`config.mk`:
```
export PLATFORM = asap7
export DESIGN_NAME = pipe_stage_skid
export DESIGN_NICKNAME = d
export VERILOG_FILES = /design/src/rtl/pipe_stage_skid.sv
export SDC_FILE = /design/constraint.sdc
export NUM_CORES = 1
export LEC_CHECK = 0
export BUFFER_PORTS_ARGS = -buffer_cell BUFx2_ASAP7_75t_R
export CORE_MARGIN = 1.2
export CORE_UTILIZATION = 55
export CORNER = BC
export DETAILED_ROUTE_END_ITERATION = 12
export PLACE_DENSITY = 0.85
export SKIP_LAST_GASP = 1
export SLEW_MARGIN = 20
export SYNTH_ARGS = -nofsm -noshare
export SYNTH_HDL_FRONTEND = slang
export SYNTH_SLANG_ARGS = --single-unit
export TNS_END_PERCENT = 1
```
`constraint.sdc`:
```
# times in ps, capacitances in fF
create_clock -name CLK -period 320 [get_ports CLK]
set_input_delay 64 -clock CLK [delete_from_list [all_inputs] [get_ports CLK]]
set_output_delay 64 -clock CLK [all_outputs]
set_load 1 [all_outputs]
```
`src/rtl/pipe_stage_skid.sv`:
```
// Valid/ready pipeline stage with an optional skid entry, a sticky halt flag
// and a saturating downstream bubble counter.
module pipe_stage_skid #(
  parameter int unsigned DATA_W  = 128,
  parameter int unsigned SKID_EN = 1,
  parameter int unsigned CNT_W   = 16
) (
  input  logic              CLK,
  input  logic              nRST,
  input  logic              en,
  input  logic              flush,
  input  logic              in_valid,
  output logic              in_ready,
  input  logic [DATA_W-1:0] in_data,
  input  logic              in_halt,
  output logic              out_valid,
  input  logic              out_ready,
  output logic [DATA_W-1:0] out_data,
  output logic              out_halt,
  output logic              halted,
  output logic [1:0]        occ,
  output logic [CNT_W-1:0]  bubble_cnt
);

  typedef enum logic [1:0] {
    EMPTY = 2'd0,
    ONE   = 2'd1,
    TWO   = 2'd2
  } state_t;

  state_t            state;
  state_t            state_nx;
  logic [DATA_W-1:0] skid_data;
  logic              skid_halt;
  logic              rdy_q;
  logic              halted_nx;
  logic              acc;
  logic              deq;

  assign out_valid = en & (state != EMPTY);
  assign occ       = 2'(state);

  // Skid build: ready comes from a register, never from out_ready.
  assign in_ready = (SKID_EN != 0) ? (rdy_q & en & ~flush)
                                   : (en & ~halted & ~flush & (~out_valid | out_ready));

  assign acc = in_valid & in_ready;
  assign deq = out_valid & out_ready & ~flush;

  // Next occupancy and halt flag; flush wins over accept and dequeue.
  always_comb begin
    state_nx  = state;
    halted_nx = halted;
    if (en) begin
      if (deq && out_halt) halted_nx = 1'b1;
      if (flush) begin
        state_nx = EMPTY;
      end else begin
        case (state)
          EMPTY: if (acc) state_nx = ONE;
          ONE: begin
            if (acc && !deq)      state_nx = TWO;
            else if (!acc && deq) state_nx = EMPTY;
          end
          TWO:     if (deq) state_nx = ONE;
          default: state_nx = EMPTY;
        endcase
      end
    end
  end

  always_ff @(posedge CLK) begin
    if (!nRST) begin
      state      <= EMPTY;
      rdy_q      <= 1'b0;
      halted     <= 1'b0;
      bubble_cnt <= '0;
      out_data   <= '0;
      out_halt   <= 1'b0;
      skid_data  <= '0;
      skid_halt  <= 1'b0;
    end else if (en) begin
      state  <= state_nx;
      halted <= halted_nx;
      rdy_q  <= (state_nx != TWO) & ~halted_nx;
      if (out_ready && !out_valid && bubble_cnt != '1)
        bubble_cnt <= bubble_cnt + CNT_W'(1);
      // Head loads directly when empty or when draining in the same cycle.
      if (!flush) begin
        if (acc && (state == EMPTY || deq)) begin
          out_data <= in_data;
          out_halt <= in_halt;
        end else if (acc) begin
          skid_data <= in_data;
          skid_halt <= in_halt;
        end else if (deq && state == TWO) begin
          out_data <= skid_data;
          out_halt <= skid_halt;
        end
      end
    end
  end

endmodule

```
Word level (Yosys, flattened, before mapping)
Index checks and enable logic that the tools add are counted.
{"block": "totals", "register_bits": 278, "word_cells": 56, "output_inout_bits": 150}
{"block": "classes", "n_reduce_logical": 17, "n_eq_ne": 5, "n_addsub": 1, "n_bitwise": 10, "n_mux": 15}
{"operator": "$mux 128", "count": 3}
{"operator": "$add 16x1->16 const B", "count": 1}
{"operator": "$ne 16x16->1 const B", "count": 1}
{"operator": "$mux 2", "count": 6}
{"operator": "$reduce_and 4->1", "count": 2}
{"operator": "$and 1x1->1", "count": 7}
{"operator": "$logic_and 1x1->1", "count": 7}
{"operator": "$pmux 2 s3", "count": 1}
{"operator": "$mux 1", "count": 5}
{"operator": "$reduce_bool 2->1", "count": 2}
{"operator": "$logic_not 1->1", "count": 3}
{"operator": "$not 1->1", "count": 3}
{"operator": "$eq 2x1->1 const B", "count": 1}
{"operator": "$eq 2x2->1 const B", "count": 1}
{"operator": "$logic_not 2->1", "count": 1}
{"operator": "$ne 2x1->1 const B", "count": 1}
{"operator": "$ne 2x2->1 const B", "count": 1}
{"operator": "$reduce_and 2->1", "count": 1}
{"operator": "$logic_or 1x1->1", "count": 1}

Logic depth before layout (Yosys ltp)
{"block": "depth", "word_depth": 12, "ltp_mapped": 9}

Worst setup path after synthesis
No wires, ideal clock.
{"block": "synth_path", "path_kind": "in2reg", "startpoint": "in en", "endpoint": "reg skid_data[100]", "t_required_ps": 304.8, "setup_slack_ps": 101.6, "t_arrival_ps": 203.2, "setup_time_ps": 15.2, "cell_stages": 9, "path_cell_list": "BUFx6f INVx2 OR4x1 OR2x2 BUFx6f BUFx12f BUFx12f NAND2x1 OA211x2"}
{"block": "synth_via", "elab_chain_len": 7}
{"item": "from (decl)", "line": "10", "rtl": "input logic en,"}
{"item": "$and 1x1->1", "line": "40", "rtl": "assign out_valid = en & (state != EMPTY);"}
{"item": "$and 1x1->1 (2 in series)", "line": "48", "rtl": "assign deq = out_valid & out_ready & ~flush;"}
{"item": "$logic_or 1x1->1", "line": "90", "rtl": "if (acc && (state == EMPTY || deq)) begin"}
{"item": "$logic_and 1x1->1", "line": "90"}
{"item": "$not 1->1 (no line)"}
{"item": "$reduce_and 4->1 (no line) (*)"}
{"item": "to (signal assigned)", "line": "94", "rtl": "skid_data <= in_data;"}
{"item": "to (decl)", "line": "33", "rtl": "logic [DATA_W-1:0] skid_data;"}
Every way passes the cells marked *; elsewhere a longest branch is shown, timed or not.
A chain may end at the register's enable or synchronous reset.

Worst setup path after layout
{"block": "layout_path", "startpoint": "reg state[1], in the netlist occ[1]", "endpoint": "reg out_data[38]"}
{"block": "layout_via", "elab_chain_len": 8}
{"item": "from (decl)", "line": "31", "rtl": "state_t state;"}
{"item": "from (signal assigned)", "line": "83", "rtl": "state <= state_nx;"}
{"item": "$reduce_bool 2->1", "line": "40"}
{"item": "$and 1x1->1", "line": "40"}
{"item": "$and 1x1->1 (2 in series)", "line": "48"}
{"item": "$logic_or 1x1->1", "line": "90"}
{"item": "$logic_and 1x1->1", "line": "90"}
{"item": "$ne 2x1->1 (no line) / $reduce_bool 2->1 (equally long branches)"}
{"item": "$reduce_and 4->1 (no line)"}
{"item": "to (signal assigned)", "line": "91", "rtl": "out_data <= in_data;"}
{"item": "to (signal assigned)", "line": "97", "rtl": "out_data <= skid_data;"}
{"item": "to (decl)", "line": "18", "rtl": "output logic [DATA_W-1:0] out_data,"}
Parallel ways exist; a longest one is shown, timed or not.

==> metrics.txt <==
# TYPE chip_impl_metric gauge
chip_impl_info{name="status",value="completed"} 1
chip_impl_metric{name="timing.final.max_slew_violations",unit=""} 0
chip_impl_metric{name="worst_ir_drop_vdd",unit="mV"} 4.21
chip_impl_metric{name="hold_viol_final",unit=""} 0
chip_impl_metric{name="drive_above_1_share",unit=""} 0.429
chip_impl_info{name="cts.root.buffer_cell",value="BUFx4_ASAP7_75t_R"} 1
chip_impl_metric{name="cts_hold_buffers",unit=""} 0
chip_impl_metric{name="route.final.wire_length",unit="um"} 3510
chip_impl_metric{name="die_x",unit="um"} 20.1
chip_impl_metric{name="initial_utilization",unit=""} 0.563
chip_impl_metric{name="area.growth.synth_to_final",unit="%"} 14.1
chip_impl_info{name="synthMostInstantiatedCell",value="DFFHQNx1_ASAP7_75t_R"} 1
chip_impl_metric{name="placed_cells",unit=""} 1598
chip_impl_info{name="crit-reg2reg-capture",value="out_data[38]"} 1
chip_impl_metric{name="die_area",unit="um^2"} 402
chip_impl_info{name="crit_path_cell_trace",value="AO32x1, NAND2x2, BUFx3, BUFx6f, OR2x2, AO32x1"} 1
chip_impl_info{name="timing.critical_path.to_type",value="register"} 1
chip_impl_metric{name="clock_sink_count",unit=""} 278
chip_impl_metric{name="yosysSeqAreaShare",unit=""} 0.473
chip_impl_metric{name="count_of_cells_along_the_worst_register_to_register_path",unit=""} 6
chip_impl_info{name="cpMaxStageDelayCell",value="DFFHQNx1_ASAP7_75t_R"} 1
chip_impl_metric{name="setup-violations-final",unit=""} 0
chip_impl_info{name="ys_dominant_reg_cell",value="DFFHQNx1_ASAP7_75t_R"} 1
chip_impl_metric{name="worst_pin_slew",unit="ps"} 179
chip_impl_info{name="setup.worst_path.start_class",value="register"} 1
chip_impl_metric{name="worst_setup_hold_path_clk_slew",unit="ps"} 13
chip_impl_metric{name="gr-total-overflow",unit=""} 0
chip_impl_info{name="post_synth_main_area_contributors",value="DFFHQNx1_ASAP7_75t_R, NAND2x1_ASAP7_75t_R, OA211x2_ASAP7_75t_R"} 1
chip_impl_metric{name="reg2reg_setup_slack",unit="ps"} 57
chip_impl_info{name="critPathMostFrequentCell",value="AO32x1_ASAP7_75t_R"} 1
chip_impl_metric{name="core",unit="um^2"} 304
chip_impl_metric{name="drt-initial-drc-count",unit=""} 412
chip_impl_metric{name="detailedPlacementHpwl",unit="um"} 2440
chip_impl_metric{name="max_freq",unit="GHz"} 3.81
chip_impl_info{name="min_path_type",value="in -> reg"} 1
chip_impl_metric{name="ant_nets",unit=""} 0
chip_impl_metric{name="cap_violations",unit=""} 0
chip_impl_metric{name="netlist_area",unit="um^2"} 171
chip_impl_info{name="timing_worst_setup_path_type",value="reg -> reg"} 1
chip_impl_info{name="tritoncts",value="built"} 1
chip_impl_metric{name="synth_seq_cells",unit=""} 278
chip_impl_metric{name="first_global_vias",unit=""} 11400
chip_impl_metric{name="powerDensity",unit="nW/um^2"} 12300
chip_impl_metric{name="htree_levels",unit=""} 1
chip_impl_metric{name="worstSkewPairLatency",unit="ps"} 75
chip_impl_metric{name="ys_warn_count",unit=""} 1
chip_impl_metric{name="worstPathArrival",unit="ps"} 324
chip_impl_metric{name="worst-path-stages",unit=""} 6
chip_impl_metric{name="avgViaCountPerCell",unit=""} 7.35
chip_impl_metric{name="post_cts.resized_instances",unit=""} 0
chip_impl_info{name="worstReg2RegStart",value="occ[1]"} 1
chip_impl_metric{name="grt_max_degree",unit=""} 73
chip_impl_metric{name="pin_count",unit=""} 285
chip_impl_metric{name="detail_route.drc_violations",unit=""} 0
chip_impl_metric{name="postSynth.asyncResetShare",unit=""} 0
chip_impl_metric{name="cp_num_buf_inv",unit=""} 2
chip_impl_metric{name="final_clock_skew",unit="ps"} 5.75
chip_impl_metric{name="slew_headroom",unit=""} 0.441
chip_impl_metric{name="syn_avg_cell_area",unit="um^2"} 0.136
chip_impl_metric{name="critPathRequiredTime",unit="ps"} 382
chip_impl_metric{name="synth_fp_nets",unit=""} 1398
chip_impl_info{name="worstHoldEndpoint",value="skid_data[36]"} 1
chip_impl_info{name="beginning_of_the_worst_hold_path",value="in_data[36]"} 1
chip_impl_metric{name="post_drt_wl_per_cell",unit="um"} 2.12
chip_impl_metric{name="post_route_core_utilization",unit=""} 0.643
chip_impl_metric{name="routed-wl-m3",unit="um"} 1590
chip_impl_metric{name="yosysUniqueCellTypes",unit=""} 33
chip_impl_metric{name="wire_length_of_the_first_global_routing_pass",unit="um"} 5580
chip_impl_metric{name="row_count",unit=""} 64
chip_impl_metric{name="m2_length",unit="um"} 1240
chip_impl_info{name="grt_setup_unrepaired",value="no"} 1
chip_impl_metric{name="layoutNonFillerInstCount",unit=""} 1651
chip_impl_metric{name="yosysTopAreaCellShare",unit=""} 0.473
chip_impl_metric{name="drt_first_pass_iters",unit=""} 4
chip_impl_metric{name="numCtsBuffers",unit=""} 30
chip_impl_info{name="highest_signal_layer",value="M5"} 1
chip_impl_metric{name="globalplace.congestion",unit=""} 0.553
chip_impl_metric{name="placement.setup.worst_slack",unit="ps"} 52.6
chip_impl_metric{name="die_h",unit="um"} 20.1
chip_impl_metric{name="cts_max_path_buffers",unit=""} 3
chip_impl_metric{name="buffer_ports.inserted",unit=""} 284
chip_impl_metric{name="postLayoutSetupSlackWorst",unit="ps"} 57.3
chip_impl_metric{name="post-cts-setup-buffers",unit=""} 0
chip_impl_metric{name="crit_path_max_incr_delay",unit="ps"} 53
chip_impl_metric{name="syn-instance-count",unit=""} 1263
chip_impl_metric{name="post-route-period-util",unit=""} 0.821
chip_impl_metric{name="whs_path_depth",unit=""} 2
chip_impl_metric{name="via_count",unit=""} 12100
chip_impl_metric{name="layout_min_cycle_time",unit="ps"} 263
chip_impl_info{name="ys_top_cells_by_count",value="DFFHQNx1_ASAP7_75t_R, NAND2x1_ASAP7_75t_R, INVx1_ASAP7_75t_R"} 1
chip_impl_info{name="crit_family",value="compound AO/OA/AOI/OAI gates"} 1
chip_impl_metric{name="antennaDiodeCount",unit=""} 0
chip_impl_metric{name="m4RoutedLength",unit="um"} 486
chip_impl_metric{name="final_nets",unit=""} 1637
chip_impl_metric{name="groute.usage.overall",unit=""} 0.101
chip_impl_info{name="synth_top_area_cell",value="DFFHQNx1_ASAP7_75t_R"} 1
chip_impl_metric{name="crit_path_max_fanout",unit=""} 47
chip_impl_metric{name="setup_total_negative_slack",unit="ps"} 0
chip_impl_metric{name="static-leakage-power",unit="nW"} 131
layer usage:
layer / vias to the layer above / GRT usage
M7: - / 0
M6: 0 / 0
M5: 0 / 0.0334
M4: 180 / 0.0385
M3: 881 / 0.193
M2: 6325 / 0.233
M1: 4750 / -
worst register-to-register path: stages (launching register included):
cell and delay, ps:
DFFHQNx1_ASAP7_75t_R 53, AO32x1_ASAP7_75t_R 47, NAND2x2_ASAP7_75t_R 20, BUFx3_ASAP7_75t_R 25, BUFx6f_ASAP7_75t_R 26, OR2x2_ASAP7_75t_R 63, AO32x1_ASAP7_75t_R 18
how the worst max path moves through the flow:
stage	endpoint	slack, ps	startpoint
2_1_floorplan	skid_data[100]	102	en
3_3_place_gp	out_data[41]	54	en
3_5_place_dp	out_data[49]	53	en
4_1_cts	out_valid	77	occ[1]
5_1_grt	skid_data[51]	54	occ[1]
6_report	out_data[38]	57	occ[1]
logic make-up (layout without fill, tap and decap cells):
logic type,after synthesis,count (layout),share of synthesized area
simple gates,439,439,0.228
buf+inv,258,518,0.102
compound gates,282,282,0.192
xor+xnor,6,6,0.00562
flops,278,278,0.473
registers in the layout, summed over array words and instances, names as in the netlist:
register    flops
skid_halt       1
skid_data     128
out_data      128
out_halt        1
occ             2
halted          1
bubble_cnt     16
rdy_q           1
cells in the final DEF, fill, tap and decap left out:
cell and count:
NOR3x1_ASAP7_75t_R 3, NOR2x1_ASAP7_75t_R 6, INVx1_ASAP7_75t_R 151, OA211x2_ASAP7_75t_R 132
NOR2x2_ASAP7_75t_R 1, AOI21x1_ASAP7_75t_R 5, AND3x1_ASAP7_75t_R 9, AND4x2_ASAP7_75t_R 1
INVx2_ASAP7_75t_R 3, BUFx3_ASAP7_75t_R 14, AOI211x1_ASAP7_75t_R 2, OR3x1_ASAP7_75t_R 5
OR4x1_ASAP7_75t_R 3, OR2x2_ASAP7_75t_R 131, AND4x1_ASAP7_75t_R 3, BUFx8_ASAP7_75t_R 28
NAND2x1_ASAP7_75t_R 262, NAND2x2_ASAP7_75t_R 1, OA22x2_ASAP7_75t_R 1, NAND3x1_ASAP7_75t_R 1
BUFx2_ASAP7_75t_R 297, OR2x6_ASAP7_75t_R 1, AND2x2_ASAP7_75t_R 7, OA21x2_ASAP7_75t_R 4
AO21x1_ASAP7_75t_R 4, BUFx4f_ASAP7_75t_R 8, BUFx4_ASAP7_75t_R 3, OR5x1_ASAP7_75t_R 2
AO221x1_ASAP7_75t_R 1, AND3x2_ASAP7_75t_R 2, INVx3_ASAP7_75t_R 1, BUFx6f_ASAP7_75t_R 13
AND5x1_ASAP7_75t_R 1, DFFHQNx1_ASAP7_75t_R 278, XNOR2x2_ASAP7_75t_R 6, AO32x1_ASAP7_75t_R 130
OAI21x1_ASAP7_75t_R 3
per-stage QoR:
step	power, mW	area [um^2]	hold slack, ps
after global placement	1.47	188	40.9
after floorplan	1.42	171	38.4
after global routing	2.46	196	4.63
final	2.41	196	9.51
after detailed placement	1.47	188	40.9
after CTS	2.42	196	6.30
where the power goes:
group          switching [mW]  internal (mW)  leakage [nW]
Clock                   0.449          0.531          5.80
Combinational          0.0638         0.0502          78.9
Sequential            0.00111           1.31          45.9
Total                   0.513           1.90           131
area by class of cell:
class,instances,area (um^2)
clock buffer,52,7.09
clock inverter,1,0.0729
fill,1492,109
inverter,154,6.78
multi-input combinational,727,73.0
sequential,278,81.1
tap,128,3.73
timing repair buffer,311,23.8
(Power assumes the default switching activity.)
